--- src/rtl/ahb3lite_simple_master.sv ---
// ahb3lite_simple_master: single-outstanding AHB3-Lite master fed by a req/ack command port.
// Define AHB3LITE_MASTER_ALIGN_CHK_EN to reject misaligned or oversized commands locally.
module ahb3lite_simple_master #(
    parameter int HADDR_SIZE = 32,
    parameter int HDATA_SIZE = 32
) (
    input  logic                  HRESETn,
    input  logic                  HCLK,
    input  logic                  cmd_req,
    output logic                  cmd_ack,
    input  logic                  cmd_we,
    input  logic [HADDR_SIZE-1:0] cmd_addr,
    input  logic [2:0]            cmd_size,
    input  logic [HDATA_SIZE-1:0] cmd_wdata,
    output logic                  rsp_valid,
    output logic                  rsp_err,
    output logic [HDATA_SIZE-1:0] rsp_rdata,
    output logic [HADDR_SIZE-1:0] HADDR,
    output logic [HDATA_SIZE-1:0] HWDATA,
    input  logic [HDATA_SIZE-1:0] HRDATA,
    output logic                  HWRITE,
    output logic [2:0]            HSIZE,
    output logic [2:0]            HBURST,
    output logic [3:0]            HPROT,
    output logic [1:0]            HTRANS,
    output logic                  HMASTLOCK,
    input  logic                  HREADY,
    input  logic                  HRESP
);

    localparam logic [1:0] TRANS_IDLE   = 2'b00;
    localparam logic [1:0] TRANS_NONSEQ = 2'b10;

    typedef enum logic [1:0] {
        IDLE,
        ADDR,
        DATA
    } state_t;

    state_t                state;
    logic [HDATA_SIZE-1:0] wdata_q;
    logic                  local_err;

`ifdef AHB3LITE_MASTER_ALIGN_CHK_EN
    localparam logic [2:0] MAX_SIZE = (HDATA_SIZE == 64) ? 3'd3 : 3'd2;
    logic [2:0] low_mask;

    // Oversized commands are rejected before the mask matters, so three address bits suffice.
    always_comb begin
        case (cmd_size)
            3'd0:    low_mask = 3'b000;
            3'd1:    low_mask = 3'b001;
            3'd2:    low_mask = 3'b011;
            default: low_mask = 3'b111;
        endcase
        local_err = (cmd_size > MAX_SIZE) || ((cmd_addr[2:0] & low_mask) != 3'b000);
    end
`else
    assign local_err = 1'b0;
`endif

    assign cmd_ack   = (state == IDLE);
    assign HBURST    = 3'b000;
    assign HPROT     = 4'b0011;
    assign HMASTLOCK = 1'b0;

    always_ff @(posedge HCLK or negedge HRESETn) begin
        if (!HRESETn) begin
            state     <= IDLE;
            HTRANS    <= TRANS_IDLE;
            HADDR     <= '0;
            HWDATA    <= '0;
            HWRITE    <= 1'b0;
            HSIZE     <= 3'b000;
            wdata_q   <= '0;
            rsp_valid <= 1'b0;
            rsp_err   <= 1'b0;
            rsp_rdata <= '0;
        end else begin
            rsp_valid <= 1'b0;
            case (state)
                IDLE: begin
                    if (cmd_req) begin
                        if (local_err) begin
                            rsp_valid <= 1'b1;
                            rsp_err   <= 1'b1;
                        end else begin
                            state   <= ADDR;
                            HTRANS  <= TRANS_NONSEQ;
                            HADDR   <= cmd_addr;
                            HWRITE  <= cmd_we;
                            HSIZE   <= cmd_size;
                            wdata_q <= cmd_wdata;
                        end
                    end
                end
                ADDR: begin
                    if (HREADY) begin
                        state  <= DATA;
                        HTRANS <= TRANS_IDLE;
                        HWDATA <= wdata_q;
                    end
                end
                DATA: begin
                    // HWRITE still holds the command direction here, so it gates read capture.
                    if (HREADY) begin
                        state     <= IDLE;
                        rsp_valid <= 1'b1;
                        rsp_err   <= HRESP;
                        if (!HWRITE) begin
                            rsp_rdata <= HRDATA;
                        end
                    end
                end
                default: state <= IDLE;
            endcase
        end
    end

endmodule

--- config.mk ---
export PLATFORM = ihp-sg13g2
export DESIGN_NAME = ahb3lite_simple_master
export DESIGN_NICKNAME = d
export VERILOG_FILES = /design/src/rtl/ahb3lite_simple_master.sv
export SDC_FILE = /design/constraint.sdc
export NUM_CORES = 1
export LEC_CHECK = 0
export ABC_AREA = 1
export BUFFER_PORTS_ARGS = -buffer_cell sg13g2_buf_2
export CAP_MARGIN = 15
export CORE_ASPECT_RATIO = 1.2
export CORE_MARGIN = 17
export CORE_UTILIZATION = 46
export CTS_BUF_LIST = sg13g2_buf_8 sg13g2_buf_16
export DETAILED_ROUTE_END_ITERATION = 12
export PLACE_DENSITY = 0.79
export SYNTH_ARGS = -nofsm -noshare
export SYNTH_HDL_FRONTEND = slang
export SYNTH_SLANG_ARGS = --single-unit
export TNS_END_PERCENT = 1
--- constraint.sdc ---
create_clock -name HCLK -period 0.8 [get_ports HCLK]
set_input_delay 0.04 -clock HCLK [delete_from_list [all_inputs] [get_ports HCLK]]
set_output_delay 0.04 -clock HCLK [all_outputs]
set_load 0.03 [all_outputs]
Word-level counts from Yosys, hierarchy flattened
Index checks and enable logic that the tools add are counted.
- eq/ne operators: 5
- multiplexer cells: 8
- bitwise logic cells: 1
- reduce and logical (&&, ||, !) cells: 8
- operator list (kind ; number):
    $reduce_and A3 Y1 ; 3
    $mux W2 ; 4
    $ne A2 B2 Y1 const B ; 3
    $pmux W2 S3 ; 1
    $reduce_and A2 Y1 ; 3
    $pmux W2 S2 ; 1
    $eq A2 B1 Y1 const B ; 1
    $eq A2 B2 Y1 const B ; 1
    $logic_not A2 Y1 ; 1
    $mux W1 ; 2
    $reduce_bool A2 Y1 ; 1
    $not A1 Y1 ; 1
- register bits after elaboration: 138
- input port bits: 105
- output and inout bits: 113
- logic and storage cells: 32

Logic depth before layout (Yosys ltp)
Gate-level depths: netlist of run 1.
- depth in word-level cells: 3
- gate-level depth with buffers: 7
- mapped depth without buffers: 5

Least setup slack after synthesis of run 1
No wires, ideal clock.
- path kind: flip-flop to flip-flop
- start point: register state[0]
- end point: register wdata_q[13]
- setup time: 123 ps
- arrival time: 732 ps
- required time: 677 ps
- setup slack: -55 ps
- stages on the path, launching flop included: 6
- clock period less this slack: 855 ps
- cells stage by stage: dfrbpq_1 -> nor2_2 -> nand2_2 -> buf_2 -> buf_2 -> a21oi_1
- cells in the longest elaborated chain, start to end: 2
- RTL lines (what ; line ; text):
    start: declaration ; 40 ; state_t state;
    start signal: assignment ; 69 ; state <= IDLE;
    start signal: assignment ; 88 ; state <= ADDR;
    start signal: assignment ; 99 ; state <= DATA;
    $logic_not A2 Y1 ; - ;
    via cmd_ack ; 10 ; output logic cmd_ack,
    $reduce_and A2 Y1 (no line) ; - ;
    end signal: assignment ; 93 ; wdata_q <= cmd_wdata;
    end: declaration ; 41 ; logic [HDATA_SIZE-1:0] wdata_q;
The timed path passes the listed nets, and every way through them passes these cells.
A chain may end at the register's enable or synchronous reset.

Final worst setup path of run 1
- start point: register state[0]
- end point: register HADDR[31]
- cells in the longest elaborated chain, start to end: 2
- RTL lines (what ; line ; text):
    $logic_not A2 Y1 ; 81 ; case (state)
    $reduce_and A2 Y1 (no line) ; - ;
    end signal: assignment ; 90 ; HADDR <= cmd_addr;
    end: declaration ; 18 ; output logic [HADDR_SIZE-1:0] HADDR,
No other way between the ends.

==> impl_metrics.env, run 1 <==
export IMPL_clock_sinks=137
export IMPL_drc=0
export IMPL_htreeDepth=5
export IMPL_p_sw_mw=9.49
export IMPL_setup_viol=135
export IMPL_track_usage_pct=11.3
export IMPL_p_sw_share_pct=28.7
export IMPL_comb_power_share_pct=29.6
export IMPL_grt_max_degree=17
export IMPL_ant_nets=0
export IMPL_die_h_um=198
export IMPL_grt_ovfl_total=0
export IMPL_crit_arrival_ps=1210
export IMPL_regArea_um2=6720
export IMPL_n_tap_cell=0
export IMPL_die_area_um2=33700
export IMPL_endpoint_kind="flop"
export IMPL_grt_setup_unrepaired="true"
export IMPL_core_area_um2=21600
export IMPL_numCtsBuffers=49
export IMPL_cellLeakagePower_nw=517
export IMPL_design_area_um2=16500
export IMPL_yosys_warnings=1
export IMPL_timing_rr_start="state[0]"
export IMPL_hp_start="cmd_req"
export IMPL_max_freq_ghz=1.01
export IMPL_synth_distinct_cells=17
export IMPL_synthCells=563
export IMPL_vias=5438
export IMPL_worstPathRequired_ps=1020
export IMPL_viasPerCell=5.50
export IMPL_grt_first_pass_wirelength_um=42300
export IMPL_dp_hpwl_um=17700
export IMPL_die_w_um=171
export IMPL_dr_pass1_iters=5
export IMPL_multiInputGateArea_um2=2800
export IMPL_worstMarginPinSlew_ps=223
export IMPL_outcome="finished, violations left"
export IMPL_grt_pass1_vias=5597
export IMPL_layout_nets=1087
export IMPL_synth_compound_area_share_pct=8.90
export IMPL_cp_start_kind="flop"
export IMPL_clkPwrFrac_pct=25.5
export IMPL_drv_cap=0
export IMPL_path_class="reg -> reg"
export IMPL_antenna_found_initial=0
export IMPL_synth_mux_area_share_pct=0
export IMPL_cts_tree="built"
export IMPL_ff2ff_setup_slack_ps=-190
export IMPL_place_area_um2=12900
export IMPL_power_per_cell_area_nw_per_um2=2010
export IMPL_skew_ps=5.07
export IMPL_drive_above_1_share_pct=41.9
export IMPL_wl_per_cell_um=29.0
export IMPL_irDropWorstVdd_mv=27.3
export IMPL_yosysSeqAreaShare_pct=65.2
export IMPL_synth_seq_cells=137
export IMPL_p_seq_share_pct=45.0
export IMPL_crit_fanout=8
export IMPL_clk_pin_slew_ps=30
export IMPL_pin_count=218
export IMPL_place_ws_ps=-230
export IMPL_finalCritPeriodShare_pct=123
export IMPL_hold_path_class="in -> reg"
export IMPL_synth_area_um2=10300
export IMPL_drt_wl_total_um=28600
export IMPL_drt_iter0_drc=307
export IMPL_hold_violations=0
export IMPL_synth_comb_area_leader="simple AND/OR/NAND/NOR gates"
export IMPL_startpoint="state[0]"
export IMPL_portBuffers=208
export IMPL_final_fill_count=767
export IMPL_layout_setup_ws_ps=-187
export IMPL_antenna_cells=0
export IMPL_syn_avg_cell_area_um2=18.3
export IMPL_violations="fanout limit, setup timing"
export IMPL_p_int_mw=23.6
export IMPL_insertion_delay_ps=360
export IMPL_place_congestion=0.631
export IMPL_areaGrowthSynthToFinish_pct=60.2
export IMPL_slew_violations=0
export IMPL_period_needed_ps=987
export IMPL_cts_root_buf="buf_8"
export IMPL_slew_headroom_pct=91.1
export IMPL_synth_xor_area_share_pct=0
export IMPL_cts_buffer_depth=3
export IMPL_drv_fanout=1
export IMPL_initial_core_util_pct=47.7
export IMPL_row_count=42
export IMPL_synth_simple_gate_area_share_pct=17.6
## metrics by stage
stage               util, %  hold slack (ps)  cells  TNS (ps)  power, mW
global placement       59.9              209    825     -9700       23.1
CTS                    75.7             31.9    987     -7990       32.5
floorplan                 -              137    570     -1470       19.8
global route           76.5             77.1    989    -20180       34.4
finish                 76.5             88.9    989    -12420       33.1
detailed placement     59.9              219    825    -12250       23.4
## cell usage in the layout, fill, tap and decap left out, types with 20 or more instances in the layout
cell | Yosys | final
buf_2 | 16 | 230
dlygate4sd3_1 | 0 | 103
buf_1 | 16 | 21
nand2_2 | 62 | 62
nand2_1 | 77 | 77
a21oi_1 | 33 | 32
dfrbpq_1 | 137 | 135
buf_4 | 6 | 20
nand3_1 | 35 | 35
o21ai_1 | 68 | 68
buf_8 | 4 | 59
inv_1 | 71 | 80
## registers in the layout, indices dropped and copies added (netlist names)
signal	flops
HADDR	32
HWDATA	32
rsp_rdata	32
wdata_q	32
HSIZE	3
state	2
HTRANS	1
HWRITE	1
rsp_err	1
rsp_valid	1
## area by class of cell
cell class	instances	share of cell area, %
Tie cell	9	0.396
Sequential cell	137	40.7
Multi-Input combinational cell	310	17.0
Timing Repair Buffer	403	30.1
Clock buffer	49	9.12
Clock inverter	9	0.297
Inverter	72	2.39
## critical path: stages, from the launching register on
cell and delay, ps:
dfrbpq_2 190, nor2_2 130, nand2_2 110, buf_8 110
buf_1 100, buf_4 100, o21ai_1 110
## power by group through the flow
stage               combinational [mW]  clock (mW)  sequential, mW
finish                            9.78        8.42            14.9
global route                      10.4        8.83            15.1
CTS                               9.29        8.45            14.8
detailed placement                8.64           0            14.8
global placement                  8.33           0            14.8
floorplan                         2.98           0            16.8
## kinds of logic after synthesis
family,after synthesis
buf+inv,114
simple gates,209
flops,137
other cells,2
compound gates,101
## cell usage after synthesis
master | instances | area, um^2
o21ai_1 | 68 | 617
nor2b_2 | 1 | 12.7
buf_4 | 6 | 87.1
nand3_1 | 35 | 318
inv_2 | 1 | 7.26
dfrbpq_1 | 137 | 6710
tiehi | 1 | 7.26
inv_1 | 71 | 386
a21oi_1 | 33 | 299
buf_2 | 16 | 145
buf_1 | 16 | 116
tielo | 1 | 7.26
nand2_2 | 62 | 675
nand2_1 | 77 | 559
nor2_2 | 1 | 10.9
buf_8 | 4 | 94.3
nor2_1 | 33 | 240
## path summary, 6_finish.rpt
path                                   end  depth (start not counted)
worst max-delay path             HADDR[31]                          6
worst min-delay path              HADDR[2]                          5
worst max register to register   HADDR[31]                          6
worst min register to register   HWDATA[3]                          2
max in group asynchronous       HWDATA[19]                          4
min in group asynchronous       wdata_q[7]                          3
## metal layers
metal	wire [um]	global-route usage (%)
Metal2	15500	28.8
Metal3	11900	16.6
Metal4	1240	1.10
Metal5	0	0
## timing repair
| action | CTS | global route |
|---|---|---|
| hold buffers | 103 | 0 |
| endpoints found under the setup margin | 134 | 138 |
| endpoints found under the hold margin | 104 | 0 |
| resized for setup | 27 | 26 |
| pin swaps | 3 | 5 |
| setup buffers | 1 | 3 |
No activity file was read; power rests on OpenSTA's default activity.
==> run 2: changes to the inputs <==
- CORE_UTILIZATION: 46 -> 35
- PLACE_DENSITY: 0.79 -> default
==> run 2 against run 1 <==
Against the previous run:
- the flow still finishes with violations (fanout limit, setup timing)
- sequential share of layout area shrank 2.1 points
- wire length shrank 1.2%
- register-to-register slack improved by 40 ps
- critical path depth rose by 1
- sequential cell count unchanged
- clock power rose by 0.7%
- global-route usage shrank 2.8 points
- combinational power rose by 18%
- core utilization decreased by 16 points
- sequential power up 3%
- non-clock buffer count up 5
- cell area up 6.7%
- largest cell class unchanged
==> impl_metrics.env, run 2 (same netlist as run 1, synthesis figures left out) <==
export IMPL_outcome="finished, violations left"
export IMPL_violations="fanout limit, setup timing"
export IMPL_p_int_mw=25.5
export IMPL_hold_violations=0
export IMPL_layout_setup_ws_ps=-148
export IMPL_vias=5266
export IMPL_drive_above_1_share_pct=46.5
export IMPL_layout_common_cells="175 x buf_2, 124 x buf_8, 104 x dlygate4sd3_1"
export IMPL_cts_tree="built"
export IMPL_track_usage_pct=8.50
export IMPL_period_needed_ps=948
export IMPL_cp_start_kind="flop"
export IMPL_place_ws_ps=-67.3
export IMPL_antenna_cells=0
export IMPL_irDropWorstVdd_mv=26.8
export IMPL_areaGrowthSynthToFinish_pct=70.9
export IMPL_die_w_um=191
export IMPL_drt_wl_total_um=28300
export IMPL_place_congestion=0.584
export IMPL_crit_arrival_ps=1180
export IMPL_comb_power_share_pct=32.6
export IMPL_final_common_cell="buf_2"
export IMPL_htreeDepth=5
export IMPL_grt_max_degree=17
export IMPL_p_sw_share_pct=27.6
export IMPL_grt_first_pass_wirelength_um=40300
export IMPL_antenna_found_initial=0
export IMPL_drv_cap=0
export IMPL_path_class="reg -> reg"
export IMPL_worstMarginPinSlew_ps=180
export IMPL_stdcell_count=995
export IMPL_dr_pass1_iters=4
export IMPL_p_seq_share_pct=43.3
export IMPL_dp_hpwl_um=17700
export IMPL_drt_iter0_drc=327
export IMPL_n_tap_cell=0
export IMPL_core_area_um2=28900
export IMPL_finalCritPeriodShare_pct=119
export IMPL_grt_setup_unrepaired="true"
export IMPL_grt_pass1_vias=5588
export IMPL_portBuffers=208
export IMPL_endpoint_kind="flop"
export IMPL_cts_buffer_depth=3
export IMPL_crit_fanout=8
export IMPL_viasPerCell=5.29
export IMPL_slew_violations=0
export IMPL_worstPathRequired_ps=1030
export IMPL_drv_fanout=1
export IMPL_pin_count=218
export IMPL_cellLeakagePower_nw=930
export IMPL_clk_pin_slew_ps=20
export IMPL_setup_tns_ps=-4850
export IMPL_max_freq_ghz=1.05
export IMPL_setup_viol=109
export IMPL_row_count=49
export IMPL_die_area_um2=42300
export IMPL_slew_headroom_pct=92.8
export IMPL_skew_ps=17.2
export IMPL_hold_path_class="in -> reg"
export IMPL_die_h_um=222
export IMPL_layout_nets=1092
export IMPL_p_sw_mw=9.73
export IMPL_initial_core_util_pct=35.6
export IMPL_cts_root_buf="buf_8"
export IMPL_dpl_cell_count=828
export IMPL_power_per_cell_area_nw_per_um2=2010
export IMPL_numCtsBuffers=49
export IMPL_drc=0
export IMPL_clock_sinks=137
export IMPL_clkPwrFrac_pct=24.0
export IMPL_insertion_delay_ps=380
export IMPL_wl_per_cell_um=28.5
export IMPL_ant_nets=0
export IMPL_grt_ovfl_total=0
## run 2: changes by cell type in the layout (fill, tap and decap cells not counted), moves of 41 or more
cell	change
buf_8	+65
buf_2	-55
dfrbpq_1	-41
dfrbpq_2	+41
## run 2: path summary, 6_finish.rpt
check | startpoint | to | slack, ps | cells after the start
max | state[1] | HADDR[18] | -150 | 7
min reg2reg | rsp_rdata[7] | rsp_rdata[7] | 280 | 2
min in group asynchronous | HRESETn | HSIZE[1] | 300 | 2
max reg2reg | state[1] | HADDR[18] | -150 | 7
max in group asynchronous | HRESETn | rsp_rdata[16] | 160 | 5
min | cmd_wdata[11] | wdata_q[11] | 210 | 4
## run 2: timing repair
action	in CTS	in global routing
hold buffers	103	1
setup buffers	0	4
endpoints found under the setup margin	82	175
pin swaps	5	3
resized for setup	17	189
endpoints found under the hold margin	108	1
## run 2: cell type report
| type | count | area [um^2] |
|---|---|---|
| fillers | 1340 | 11300 |
| flip-flops and latches | 137 | 6790 |
| repair buffers | 408 | 5980 |
| multi-input cells | 310 | 2810 |
| clock buffers | 49 | 1500 |
| inverters | 72 | 396 |
| tie cells | 9 | 65.3 |
| clock inverters | 10 | 54.4 |
## run 2: metrics by stage
step | power, mW | hold WS (ps) | utilization, % | cell area, um^2
after floorplan | 19.8 | 137 | - | 10400
after global placement | 23.4 | 209 | 45.3 | 13100
after detailed placement | 23.5 | 214 | 45.3 | 13100
after CTS | 32.6 | 1.06 | 57.0 | 16500
after global routing | 36.7 | 159 | 60.9 | 17600
final | 35.3 | 210 | 60.9 | 17600
## run 2: layer usage
layer   routed length (um)  part of all wire (%)  track usage, %  up-vias
Metal1                   -                     -               -     2725
Metal4                 667                   2.4           0.138        0
Metal5                   0                     0               0        -
Metal2               15300                    54            20.8     2424
Metal3               12400                    44            13.9      117
## run 2: worst max-delay path, cell delays in order (launching register included)
cell      delay [ps]
dfrbpq_2         200
nor2_2            90
nand2_2           80
buf_2             90
buf_8             90
buf_8             90
buf_4             80
o21ai_1          100
## run 2: power by group through the flow
stage	clock, mW	sequential, mW	combinational (mW)
after floorplan	0	16.8	2.98
after global placement	0	14.8	8.59
after detailed placement	0	14.8	8.78
after CTS	8.53	14.8	9.28
after global routing	8.95	15.5	12.2
final	8.48	15.3	11.5
